--- config.mk ---
export PLATFORM = asap7
export DESIGN_NAME = decode_issue_stage
export DESIGN_NICKNAME = d
export VERILOG_FILES = /design/src/rtl/decode_issue_stage.sv
export SDC_FILE = /design/constraint.sdc
export NUM_CORES = 1
export LEC_CHECK = 0
export BUFFER_PORTS_ARGS = -buffer_cell BUFx2_ASAP7_75t_R
export CAP_MARGIN = 10
export CORE_ASPECT_RATIO = 0.7
export CORE_MARGIN = 1
export CORE_UTILIZATION = 46
export CORNER = WC
export CTS_CLUSTER_DIAMETER = 25
export DETAILED_ROUTE_END_ITERATION = 10
export GPL_ROUTABILITY_DRIVEN = 1
export GPL_TIMING_DRIVEN = 0
export PLACE_DENSITY = 0.8
export SLEW_MARGIN = 10
export SYNTH_ARGS = -nofsm -noshare
export SYNTH_HDL_FRONTEND = slang
export SYNTH_SLANG_ARGS = --single-unit
--- constraint.sdc ---
# times in ps, capacitances in fF
create_clock -name clock -period 430 [get_ports clock]
set_input_delay 64.5 -clock clock [delete_from_list [all_inputs] [get_ports clock]]
set_output_delay 64.5 -clock clock [all_outputs]
set_load 5 [all_outputs]
--- src/rtl/decode_issue_stage.sv ---
// Decode-to-execute issue register with load-use interlock, execute back-pressure and flush.
// Optional STALL_CNT_EN adds a free-running bubble/hold cycle counter on stall_cnt.
module decode_issue_stage (
  input  logic        clock,
  input  logic        reset,
  input  logic        id_valid,
  output logic        id_ready,
  input  logic [31:0] id_pc,
  input  logic [4:0]  id_rs,
  input  logic [4:0]  id_rt,
  input  logic [31:0] id_rdata1,
  input  logic [31:0] id_rdata2,
  input  logic [31:0] id_imm,
  input  logic [4:0]  id_wreg,
  input  logic        id_reg_write,
  input  logic        id_mem_read,
  input  logic        flush,
  input  logic        ex_ready,
  output logic        ex_valid,
  output logic [31:0] ex_pc,
  output logic [31:0] ex_rdata1,
  output logic [31:0] ex_rdata2,
  output logic [31:0] ex_imm,
  output logic [4:0]  ex_wreg,
  output logic        ex_reg_write,
  output logic        ex_mem_read
`ifdef STALL_CNT_EN
  ,
  output logic [31:0] stall_cnt
`endif
);

  typedef enum logic {
    RUN    = 1'b0,
    BUBBLE = 1'b1
  } state_t;

  state_t      r_state;
  state_t      w_state_nxt;

  logic        r_ex_valid;
  logic        r_ex_reg_write;
  logic        r_ex_mem_read;
  logic [31:0] r_ex_pc;
  logic [31:0] r_ex_rdata1;
  logic [31:0] r_ex_rdata2;
  logic [31:0] r_ex_imm;
  logic [4:0]  r_ex_wreg;

  logic        w_ex_valid_nxt;
  logic        w_ex_reg_write_nxt;
  logic        w_ex_mem_read_nxt;
  logic        w_load;
  logic        w_wreg_match;
  logic        w_hazard;
  logic        w_hold;

  // Load-use interlock: a load in EX whose destination is read by ID; $0 never matches.
  always_comb begin
    w_wreg_match = (r_ex_wreg == id_rs) | (r_ex_wreg == id_rt);
    w_hazard     = r_ex_valid & r_ex_mem_read & (r_ex_wreg != '0) & id_valid & w_wreg_match;
    w_hold       = r_ex_valid & ~ex_ready;
    id_ready     = flush | (~w_hold & ~w_hazard);
  end

  always_ff @(posedge clock or negedge reset) begin
    if (!reset) begin
      r_state <= RUN;
    end else begin
      r_state <= w_state_nxt;
    end
  end

  // Priority flush > hold > hazard > load > idle; control flags are only ever
  // nonzero alongside ex_valid.
  always_comb begin
    w_state_nxt        = RUN;
    w_ex_valid_nxt     = r_ex_valid;
    w_ex_reg_write_nxt = r_ex_reg_write;
    w_ex_mem_read_nxt  = r_ex_mem_read;
    w_load             = 1'b0;
    if (flush) begin
      w_ex_valid_nxt     = 1'b0;
      w_ex_reg_write_nxt = 1'b0;
      w_ex_mem_read_nxt  = 1'b0;
    end else if (w_hold) begin
      w_state_nxt = r_state;
    end else if (w_hazard) begin
      w_state_nxt        = BUBBLE;
      w_ex_valid_nxt     = 1'b0;
      w_ex_reg_write_nxt = 1'b0;
      w_ex_mem_read_nxt  = 1'b0;
    end else if (id_valid) begin
      w_load             = 1'b1;
      w_ex_valid_nxt     = 1'b1;
      w_ex_reg_write_nxt = id_reg_write;
      w_ex_mem_read_nxt  = id_mem_read;
    end else begin
      w_ex_valid_nxt     = 1'b0;
      w_ex_reg_write_nxt = 1'b0;
      w_ex_mem_read_nxt  = 1'b0;
    end
  end

  always_ff @(posedge clock or negedge reset) begin
    if (!reset) begin
      r_ex_valid     <= 1'b0;
      r_ex_reg_write <= 1'b0;
      r_ex_mem_read  <= 1'b0;
    end else begin
      r_ex_valid     <= w_ex_valid_nxt;
      r_ex_reg_write <= w_ex_reg_write_nxt;
      r_ex_mem_read  <= w_ex_mem_read_nxt;
    end
  end

  always_ff @(posedge clock or negedge reset) begin
    if (!reset) begin
      r_ex_pc     <= '0;
      r_ex_rdata1 <= '0;
      r_ex_rdata2 <= '0;
      r_ex_imm    <= '0;
      r_ex_wreg   <= '0;
    end else if (w_load) begin
      r_ex_pc     <= id_pc;
      r_ex_rdata1 <= id_rdata1;
      r_ex_rdata2 <= id_rdata2;
      r_ex_imm    <= id_imm;
      r_ex_wreg   <= id_wreg;
    end
  end

  assign ex_valid     = r_ex_valid;
  assign ex_reg_write = r_ex_reg_write;
  assign ex_mem_read  = r_ex_mem_read;
  assign ex_pc        = r_ex_pc;
  assign ex_rdata1    = r_ex_rdata1;
  assign ex_rdata2    = r_ex_rdata2;
  assign ex_imm       = r_ex_imm;
  assign ex_wreg      = r_ex_wreg;

`ifdef STALL_CNT_EN
  logic        w_stall_evt;
  logic [31:0] r_stall_cnt;

  // Flush overrides both stall sources, so a flushed edge is never counted.
  assign w_stall_evt = ~flush & (w_hold | w_hazard);

  always_ff @(posedge clock or negedge reset) begin
    if (!reset) begin
      r_stall_cnt <= '0;
    end else if (w_stall_evt) begin
      r_stall_cnt <= r_stall_cnt + 32'd1;
    end
  end

  assign stall_cnt = r_stall_cnt;
`endif

endmodule

==> results of run 1 <==
[kinds of logic (layout without fill, tap and decap cells)]
logic type | after synthesis | in the layout | share of synthesized area
AOI/OAI and AO/OA | 273 | 273 | 0.209
xor gates and xnor gates | 20 | 20 | 0.0177
buffers and inverters | 479 | 827 | 0.151
DFF | 136 | 136 | 0.271
other | 1 | 136 | 0.000230
and+or+nand+nor | 677 | 677 | 0.351
[final timing paths]
check                              startpoint             to  slack [ps]  depth (start not counted)
worst max-delay path               ex_wreg[1]       id_ready        -168                          8
worst min-delay path            id_rdata1[18]  ex_rdata1[18]          23                          3
worst max register to register     ex_wreg[0]  ex_rdata1[24]         -65                          8
worst min register to register     ex_imm[22]     ex_imm[22]         124                          2
max in group asynchronous               reset      ex_pc[20]         277                          6
min in group asynchronous               reset     ex_imm[14]          24                          4
[sequential cells by signal, summed over array words and instances (netlist names)]
signal,count
ex_imm,32
ex_mem_read,1
ex_pc,32
ex_rdata1,32
ex_rdata2,32
ex_reg_write,1
ex_valid,1
ex_wreg,5
[metrics by stage]
step | util | hold slack [ps]
finish | 0.577 | 23.5
detailed placement | 0.545 | 80.2
global placement | 0.543 | 122
CTS | 0.574 | 7.33
floorplan | - | 36.3
global route | 0.577 | 18.2
[critical path, stage by stage (launching register included)]
cell and delay (ps):
DFFASRHQNx1 91, BUFx6f 40, XNOR2x1 30, OR5x1 79
BUFx6f 34, BUFx12f 25, AO21x2 42, AO21x2 44
BUFx6f 31
[placed cells by master, fill, tap and decap left out, types with 2 or more instances in the layout]
master | synthesis | layout
INVx4 | 0 | 4
INVx1 | 269 | 268
AND2x2 | 135 | 135
AO21x1 | 135 | 133
AOI221x1 | 133 | 133
AND5x2 | 3 | 3
OR2x2 | 2 | 2
AND3x1 | 73 | 73
XNOR2x1 | 10 | 10
BUFx3 | 8 | 29
AND4x1 | 133 | 133
INVx2 | 2 | 3
OR5x1 | 2 | 2
BUFx2 | 182 | 435
BUFx12 | 0 | 2
BUFx8 | 0 | 3
INVx5 | 0 | 2
AO21x2 | 0 | 2
DFFASRHQNx1 | 136 | 136
TIEHIx1 | 1 | 136
XOR2x2 | 10 | 10
BUFx4f | 2 | 18
BUFx10 | 0 | 4
BUFx16f | 0 | 16
BUFx6f | 13 | 32
BUFx12f | 3 | 5
INVx6 | 0 | 2
AND3x2 | 60 | 60
AO32x1 | 2 | 2
BUFx24 | 0 | 2
OR4x1 | 265 | 265
OA21x2 | 2 | 2
[where the power goes]
part | switching, W | internal (W)
sequential | 0.0000562 | 0.000337
clock | 0.000151 | 0.000255
combinational | 0.000367 | 0.000263
[what timing repair did]
item | CTS | global route
pin swaps | 7 | 5
endpoints found under the setup margin | 136 | 137
gates resized for setup | 87 | 23
cloned | 2 | 0
endpoints found under the hold margin | 33 | 2
setup buffers | 21 | 1
hold buffers | 2 | 1
[area by class of cell]
cell class / count / share of cell area
repair buffers: 316 / 0.106
clock buffers: 22 / 0.0269
well taps: 124 / 0.0155
flip-flops and latches: 136 / 0.220
multi-input cells: 970 / 0.469
inverters: 271 / 0.0508
plain buffers: 208 / 0.0811
clock inverters: 10 / 0.00505
tie cells: 136 / 0.0254
[routing by layer]
layer,global-route usage,routed length [µm],vias up
M1,-,-,6568
M4,0.0425,904,283
M3,0.270,2810,1906
M5,0.0417,282,6
M7,0,0,-
M6,0,9,0
M2,0.336,2050,9892
==> summary.txt, run 1 <==
Cells and area
  • Fin cells: 2193
  • Antenna cells: 0
  • FILL cells: 2083
  • Fraction of layout cells with a size suffix above 1: 0.375
  • Final Cell Area: 234 µm²
  • Layout area overhead: 23.2%
  • Fin nets: 2206
  • Reg area: between 50 and 60 µm²
  • Area of the multi-input gates: 110 µm²

Outcome
  • Status: finished with violations
  • Violated checks: negative setup slack

Clock network
  • H-tree levels: 4
  • Root Buffer: BUFx8
  • CTS sink cnt: 136
  • Max Buffers Root-to-Sink: 2
  • CTS tree: done
  • Clock latency on the worst-skew pair: 114 ps
  • Clock slew at reported path FFs: 22 ps
  • CTS Buf Count: 17

Logic synthesis
  • Synth top cells by count: INVx1, OR4x1, BUFx2
  • Synthesized area per cell: 0.120 µm²
  • Synth area leaders: DFFASRHQNx1, AOI221x1, OR4x1, AND4x1, BUFx2
  • Yosys top cell area share: 0.271
  • Post-Syn Area: 190 µm²
  • Cell with the most instances after synthesis: INVx1
  • Gate Count Post-Synth: about 1600
  • Async set-reset flop share out of synthesis: 1.00
  • Netlist cell types: 27
  • #FFs+latches synth: 136
  • Top_reg_cell synth: DFFASRHQNx1
  • Synth warn: 1
  • Register area share after synthesis: 0.271
  • Synth area leader: DFFASRHQNx1

Detailed routing
  • Initial DRC count: 494
  • Detailed Routing Iterations Pass 1: 6
  • Average wire per standard cell: 2.76 µm
  • DRC Markers: 0
  • Via count: 18700
  • Routed WL: about 6.1 mm
  • Drt via density: 8.51
  • Routed Antenna Nets: 0

Placed design
  • Placed cell count: 2132
  • DP Area: ~220 µm²
  • Placed wire-length estimate: 4.33 mm
  • Final Wtd Congestion: 0.600
  • Setup slack at placement: -79.7 ps
  • I/O Buffers: 285

Critical path
  • Crit-path max FO: 5
  • CP Capture Type: output port
  • Kind of critical path: reg2out
  • Crit path DAT: 533 ps
  • Critical Path RT: 366 ps
  • CP startpoint kind: flip-flop

STA
  • Slew Viols, Final: 0
  • Slew HR: 0.630
  • Period utilization: 1.39
  • Setup total negative slack: -5844 ps
  • Worst Tran Pin Value: about 120 ps
  • Fmax: ~1700 MHz
  • Finish-stage setup viols: 134
  • Worst Skew: between 8 and 9 ps
  • Final min period: 598 ps
  • Post-route setup slack: -168 ps
  • Final hold vios: 0
  • RSZ-0062 raised after global routing: true

Worst hold path
  • Hold crit path type: in2reg

GRT
  • Vias in the first global route: 16300
  • First-pass GRT wire length: 8.99 mm
  • Total GRT Usage: 0.141
  • GRT overflow: 0
  • Largest net degree at the start of global routing: slightly below 60

Floorplan
  • Core footprint: 406 µm²
  • Die X: 26.3 µm
  • Row cnt: 62
  • DIE HEIGHT: between 15 and 20 µm
  • Initial Utilization: 0.468
  • I/O pin count: 287
  • Die area: between 400 and 500 µm²

Pwr
  • Power consumption: 0.00143 W
  • Leak Pwr: between 2000 and 3000 nW
  • PD cells: 6110 mW/mm²
  • Max IR drop VDD: 2.84 mV

Job
  • Max-cap violations: 0
Note: power is estimated with default switching activity, not from simulation.
==> run 2: changes to the inputs <==
CORE_UTILIZATION = 52   (was 46)
PLACE_DENSITY = 0.88   (was 0.8)
==> summary.txt, run 2 (same netlist as run 1, synthesis figures left out) <==
Critical path
  • CP Cell Sequence: BUFx6f -> XNOR2x1 -> OR5x1 -> BUFx6f -> BUFx12f -> AO21x1 -> AO21x2 -> BUFx6f
  • Most frequent CP cell: BUFx6f
  • CP startpoint kind: flip-flop
  • Worst Setup SP: ex_wreg[0]
  • Delay-heaviest family, CP: buffers and inverters
  • Max incr delay on CP: 93 ps
  • Slowest-stage cell, CP: DFFASRHQNx1
  • Critical Path RT: 366 ps
  • CP Capture Type: output port
  • Crit path DAT: 527 ps
  • Kind of critical path: reg2out
  • WP buf/inv: 4
  • Crit-path max FO: 7
  • Reg-to-Reg Start: ex_wreg[3]

Placed design
  • DP Area: 221 µm²
  • I/O Buffers: ~290
  • Final Wtd Congestion: 0.590
  • Placed cell count: 2124
  • Setup slack at placement: -81.6 ps
  • Placed wire-length estimate: roughly 4.3 mm

Pwr
  • Sw frac: 0.402
  • Pint: slightly below 0.0009 W
  • Leak Pwr: 2900 nW
  • Clock power frac: 0.275
  • Max IR drop VDD: 2.70 mV
  • Comb power frac: 0.454
  • Sequential group share of total power: 0.271
  • PD cells: approximately 6100 mW/mm²
  • Net switching power: 0.000585 W

Cells and area
  • Fin cells: around 2200
  • Layout area overhead: 26.7%
  • Final Cell Area: 241 µm²
  • Most frequent cells in the layout: BUFx2, INVx1, OR4x1
  • Most common cell after layout, fill and taps aside: BUFx2
  • Antenna cells: 0
  • Fin nets: 2234
  • Fraction of layout cells with a size suffix above 1: 0.383

STA
  • Finish-stage setup viols: 136
  • Period utilization: 1.37
  • Slew HR: 0.458
  • Setup total negative slack: -9676 ps
  • RSZ-0062 raised after global routing: true
  • Final min period: 591 ps
  • Worst Tran Pin Value: 174 ps
  • Final hold vios: 0
  • Worst Skew: 8.02 ps
  • Tightest hold margin: 3.46 ps
  • Fmax: 1690 MHz
  • Post-route setup slack: -161 ps
  • Slew Viols, Final: 0

Worst hold path
  • Hold crit path type: in2async

Floorplan
  • Core footprint: between 300 and 400 µm²
  • Initial Utilization: 0.532
  • Row cnt: 58
  • DIE HEIGHT: 18.0 µm
  • Die X: roughly 25 µm
  • Die area: about 450 µm²
  • I/O pin count: 287

GRT
  • Total GRT Usage: 0.159
  • Largest net degree at the start of global routing: 58
  • Vias in the first global route: between 15000 and 20000
  • First-pass GRT wire length: 9.09 mm
  • GRT overflow: 0

Detailed routing
  • DRC Markers: 0
  • Via count: around 19000
  • Routed Antenna Nets: 0
  • Initial DRC count: 375
  • Routed WL: 6.24 mm
  • Drt via density: 8.65
  • Average wire per standard cell: 2.82 µm
  • Detailed Routing Iterations Pass 1: 4

Clock network
  • Max Buffers Root-to-Sink: 2
  • CTS Buf Count: 17
  • Clock slew at reported path FFs: 20 ps
  • CTS tree: done
  • Root Buffer: BUFx8
  • H-tree levels: 4
  • Clock latency on the worst-skew pair: 114 ps
  • CTS sink cnt: 136

Outcome
  • Status: finished with violations
  • Violated checks: negative setup slack

Job
  • Max-cap violations: 0
## run 2: cell count changes in the layout (fill, tap and decap cells not counted), sizes merged
cell,before,now
BUF,546,573
INV,280,281
## run 2: worst register-to-register path, stage delays in order, from the launching register on
cell and delay, ps:
DFFASRHQNx1 91, BUFx6f 40, BUFx2 35, BUFx2 30
XOR2x2 50, AND5x2 71, BUFx6f 53, BUFx6f 33
BUFx12f 23, OR4x1 26, AND3x2 42
## run 2: layer usage
metal | global-route usage | up-vias | wire length [µm]
M2 | 0.365 | 9950 | 1900
M7 | 0 | - | 0
M6 | 0 | 0 | 1
M3 | 0.313 | 2266 | 2920
M5 | 0.0460 | 4 | 283
M1 | - | 6620 | -
M4 | 0.0558 | 307 | 1140
## run 2: layout make-up
cell class	count	area [µm²]
fill	1676	116
inverter	271	11.9
clock inverter	11	1.22
sequential	136	51.6
tie	136	5.95
tap	116	3.38
clock buffer	21	6.12
timing repair buffer	344	28.8
multi-input combinational	970	110
buffer	208	22.1
## run 2: what timing repair did
action / in CTS / in global routing
setup endpoints to repair: 136 / 138
endpoints found under the hold margin: 24 / 0
gates resized for setup: 110 / 92
setup buffers: 23 / 15
cloned: 2 / 17
pin swaps: 10 / 22
hold buffers: 2 / 0
## run 2: power groups by stage
stage                     clock [W]  sequential (W)  combinational, W
after floorplan                   0        0.000388          0.000444
after global placement            0        0.000395          0.000592
after detailed placement          0        0.000397          0.000601
after CTS                  0.000401        0.000393          0.000623
after global routing       0.000412        0.000398          0.000681
final                      0.000401        0.000394          0.000661
## run 2: worst paths after layout
| kind | to | cells past startpoint | slack (ps) |
|---|---|---|---|
| hold reg to reg | ex_imm[29] | 2 | 124 |
| min in group clock | ex_pc[19] | 3 | 23 |
| max in group asynchronous | ex_rdata2[19] | 3 | 336 |
| hold / removal | ex_rdata2[10] | 3 | 3 |
| setup / recovery | id_ready | 8 | -161 |
| setup reg to reg | ex_rdata2[8] | 10 | -96 |
## run 2: metrics by stage
stage / power [W] / util
after global placement: 0.000987 / 0.616
after detailed placement: 0.000997 / 0.619
final: 0.00146 / 0.674
after floorplan: 0.000832 / -
after global routing: 0.00149 / 0.674
after CTS: 0.00142 / 0.653
==> run 3: changes to the inputs <==
CORE_UTILIZATION = 53   (was 52)
CTS_BUF_LIST = BUFx4_ASAP7_75t_R BUFx8_ASAP7_75t_R   (was default)
PLACE_DENSITY = 0.89   (was 0.88)
==> summary.txt, run 3 (same netlist as run 1, synthesis figures left out) <==
Cells and area
  • Most common cell after layout, fill and taps aside: BUFx2
  • Layout area overhead: 27.4%
  • Antenna cells: 0
  • Fin nets: 2248
  • Fraction of layout cells with a size suffix above 1: 0.387
  • Most frequent cells in the layout: BUFx2, INVx1, OR4x1
  • Final Cell Area: approximately 240 µm²
  • Finished Core Util: 0.685

STA
  • Worst Tran Pin Value: 183 ps
  • Worst Skew: between 5 and 6 ps
  • Final hold vios: 0
  • Fmax: 1740 MHz
  • Period utilization: 1.34
  • RSZ-0062 raised after global routing: true
  • Post-route setup slack: -144 ps
  • Tightest hold margin: 12.5 ps
  • Finish-stage setup viols: between 100 and 150
  • Slew Viols, Final: 0
  • Slew HR: 0.429
  • Setup total negative slack: -11059 ps
  • Final min period: 574 ps

Detailed routing
  • Via count: 19200
  • Routed Antenna Nets: 0
  • Average wire per standard cell: 2.79 µm
  • Drt via density: 8.63
  • DRC Markers: 0
  • Routed WL: 6.21 mm
  • Initial DRC count: 516
  • Detailed Routing Iterations Pass 1: 6

Outcome
  • Status: finished with violations
  • Violated checks: negative setup slack

Pwr
  • Leak Pwr: 2920 nW
  • Net switching power: 0.000562 W
  • Max IR drop VDD: around 2.3 mV
  • Pint: approximately 0.00074 W
  • Sequential group share of total power: 0.302
  • PD cells: 5370 mW/mm²
  • Clock power frac: 0.190
  • Sw frac: 0.432
  • Comb power frac: 0.508

Critical path
  • CP Capture Type: output port
  • Crit path DAT: 510 ps
  • Slowest-stage cell, CP: DFFASRHQNx1
  • Most frequent CP cell: BUFx6f
  • CP Cell Sequence: BUFx6f -> XNOR2x1 -> OR5x1 -> BUFx6f -> BUFx12f -> AO21x1 -> AO21x2 -> BUFx6f
  • CP startpoint kind: flip-flop
  • WP depth: 8
  • Crit-path max FO: 5
  • Kind of critical path: reg2out
  • Critical Path Sink: id_ready
  • Worst reg2reg setup slack: -129 ps
  • Delay-heaviest family, CP: buffers and inverters
  • Max incr delay on CP: approximately 96 ps
  • R2R Path End: ex_rdata2[13]
  • Reg2reg path depth: 13
  • Reg-to-Reg Start: ex_wreg[4]
  • Critical Path RT: 366 ps
  • Worst Setup SP: ex_wreg[3]
  • WP buf/inv: 4

Placed design
  • Placed wire-length estimate: 4.20 mm
  • DP Area: ~220 µm²
  • Final Wtd Congestion: slightly below 0.6
  • I/O Buffers: 285

Clock network
  • Root Buffer: BUFx8
  • Clock latency on the worst-skew pair: 95 ps
  • CTS Buf Count: 17
  • Max Buffers Root-to-Sink: 2
  • Clock slew at reported path FFs: 25 ps
  • H-tree levels: 4
  • CTS tree: done
  • CTS sink cnt: 136

Floorplan
  • I/O pin count: ~290
  • Initial Utilization: 0.537
  • DIE HEIGHT: about 18 µm
  • Die area: between 400 and 500 µm²
  • Row cnt: 58
  • Core footprint: 353 µm²
  • Die X: 24.6 µm

GRT
  • Total GRT Usage: 0.160
  • Largest net degree at the start of global routing: 60
  • First-pass GRT wire length: around 9.0 mm
  • GRT overflow: 0
  • Vias in the first global route: 17000

Job
  • Max-cap violations: 0

Worst hold path
  • Hold crit path type: in2async
## run 3: repair_timing
| action | in CTS | in global routing |
|---|---|---|
| setup endpoints to repair | 136 | 138 |
| setup buffers | 30 | 23 |
| pin swaps | 11 | 59 |
| resized for setup | 193 | 120 |
| hold buffers | 3 | 0 |
| hold endpoints to repair | 28 | 0 |
| gates cloned | 11 | 13 |
## run 3: power groups by stage
stage          Combinational (W)  Sequential (W)  Clock, W
2_1_floorplan           0.000444        0.000388         0
3_3_place_gp            0.000591        0.000395         0
3_5_place_dp            0.000600        0.000396         0
4_1_cts                 0.000634        0.000391  0.000247
5_1_grt                 0.000680        0.000396  0.000259
6_report                0.000661        0.000392  0.000247
## run 3: per-stage QoR
stage | std cells | setup slack (ps) | total power, W
2_1_floorplan | 1721 | -22.0 | 0.000832
3_3_place_gp | 2122 | -102 | 0.000986
3_5_place_dp | 2124 | -80.3 | 0.000996
4_1_cts | 2199 | -146 | 0.00127
5_1_grt | 2227 | -160 | 0.00133
6_report | 2227 | -144 | 0.00130
## run 3: layout make-up
cell class,count,area [µm²]
Inverter,271,11.9
Clock inverter,15,1.27
Timing Repair Buffer,362,33.3
Buffer,204,22.1
Clock buffer,17,2.97
Tap cell,116,3.38
Fill cell,1722,111
Sequential cell,136,51.6
Multi-Input combinational cell,970,110
Tie cell,136,5.95
## run 3: routing by layer
metal | GRT usage | up-vias | routed length (µm)
M5 | 0.0461 | 2 | 293
M1 | - | 6649 | -
M3 | 0.306 | 2341 | 2810
M6 | 0 | 2 | 0
M7 | 0.000385 | - | 2
M2 | 0.371 | 9922 | 1920
M4 | 0.0628 | 303 | 1180
## run 3: how the worst min path moves through the flow
stage	from	cells past startpoint	to
after detailed placement	reset	1	ex_rdata2[13]
final	reset	3	ex_rdata2[26]
after global routing	reset	3	ex_rdata1[14]
after global placement	ex_imm[30]	2	ex_imm[30]
after CTS	reset	3	ex_rdata2[26]
after floorplan	reset	0	ex_imm[0]
## run 3: worst min-delay path, stage by stage
cell and delay (ps):
BUFx2 19, BUFx2 24, BUFx8 36
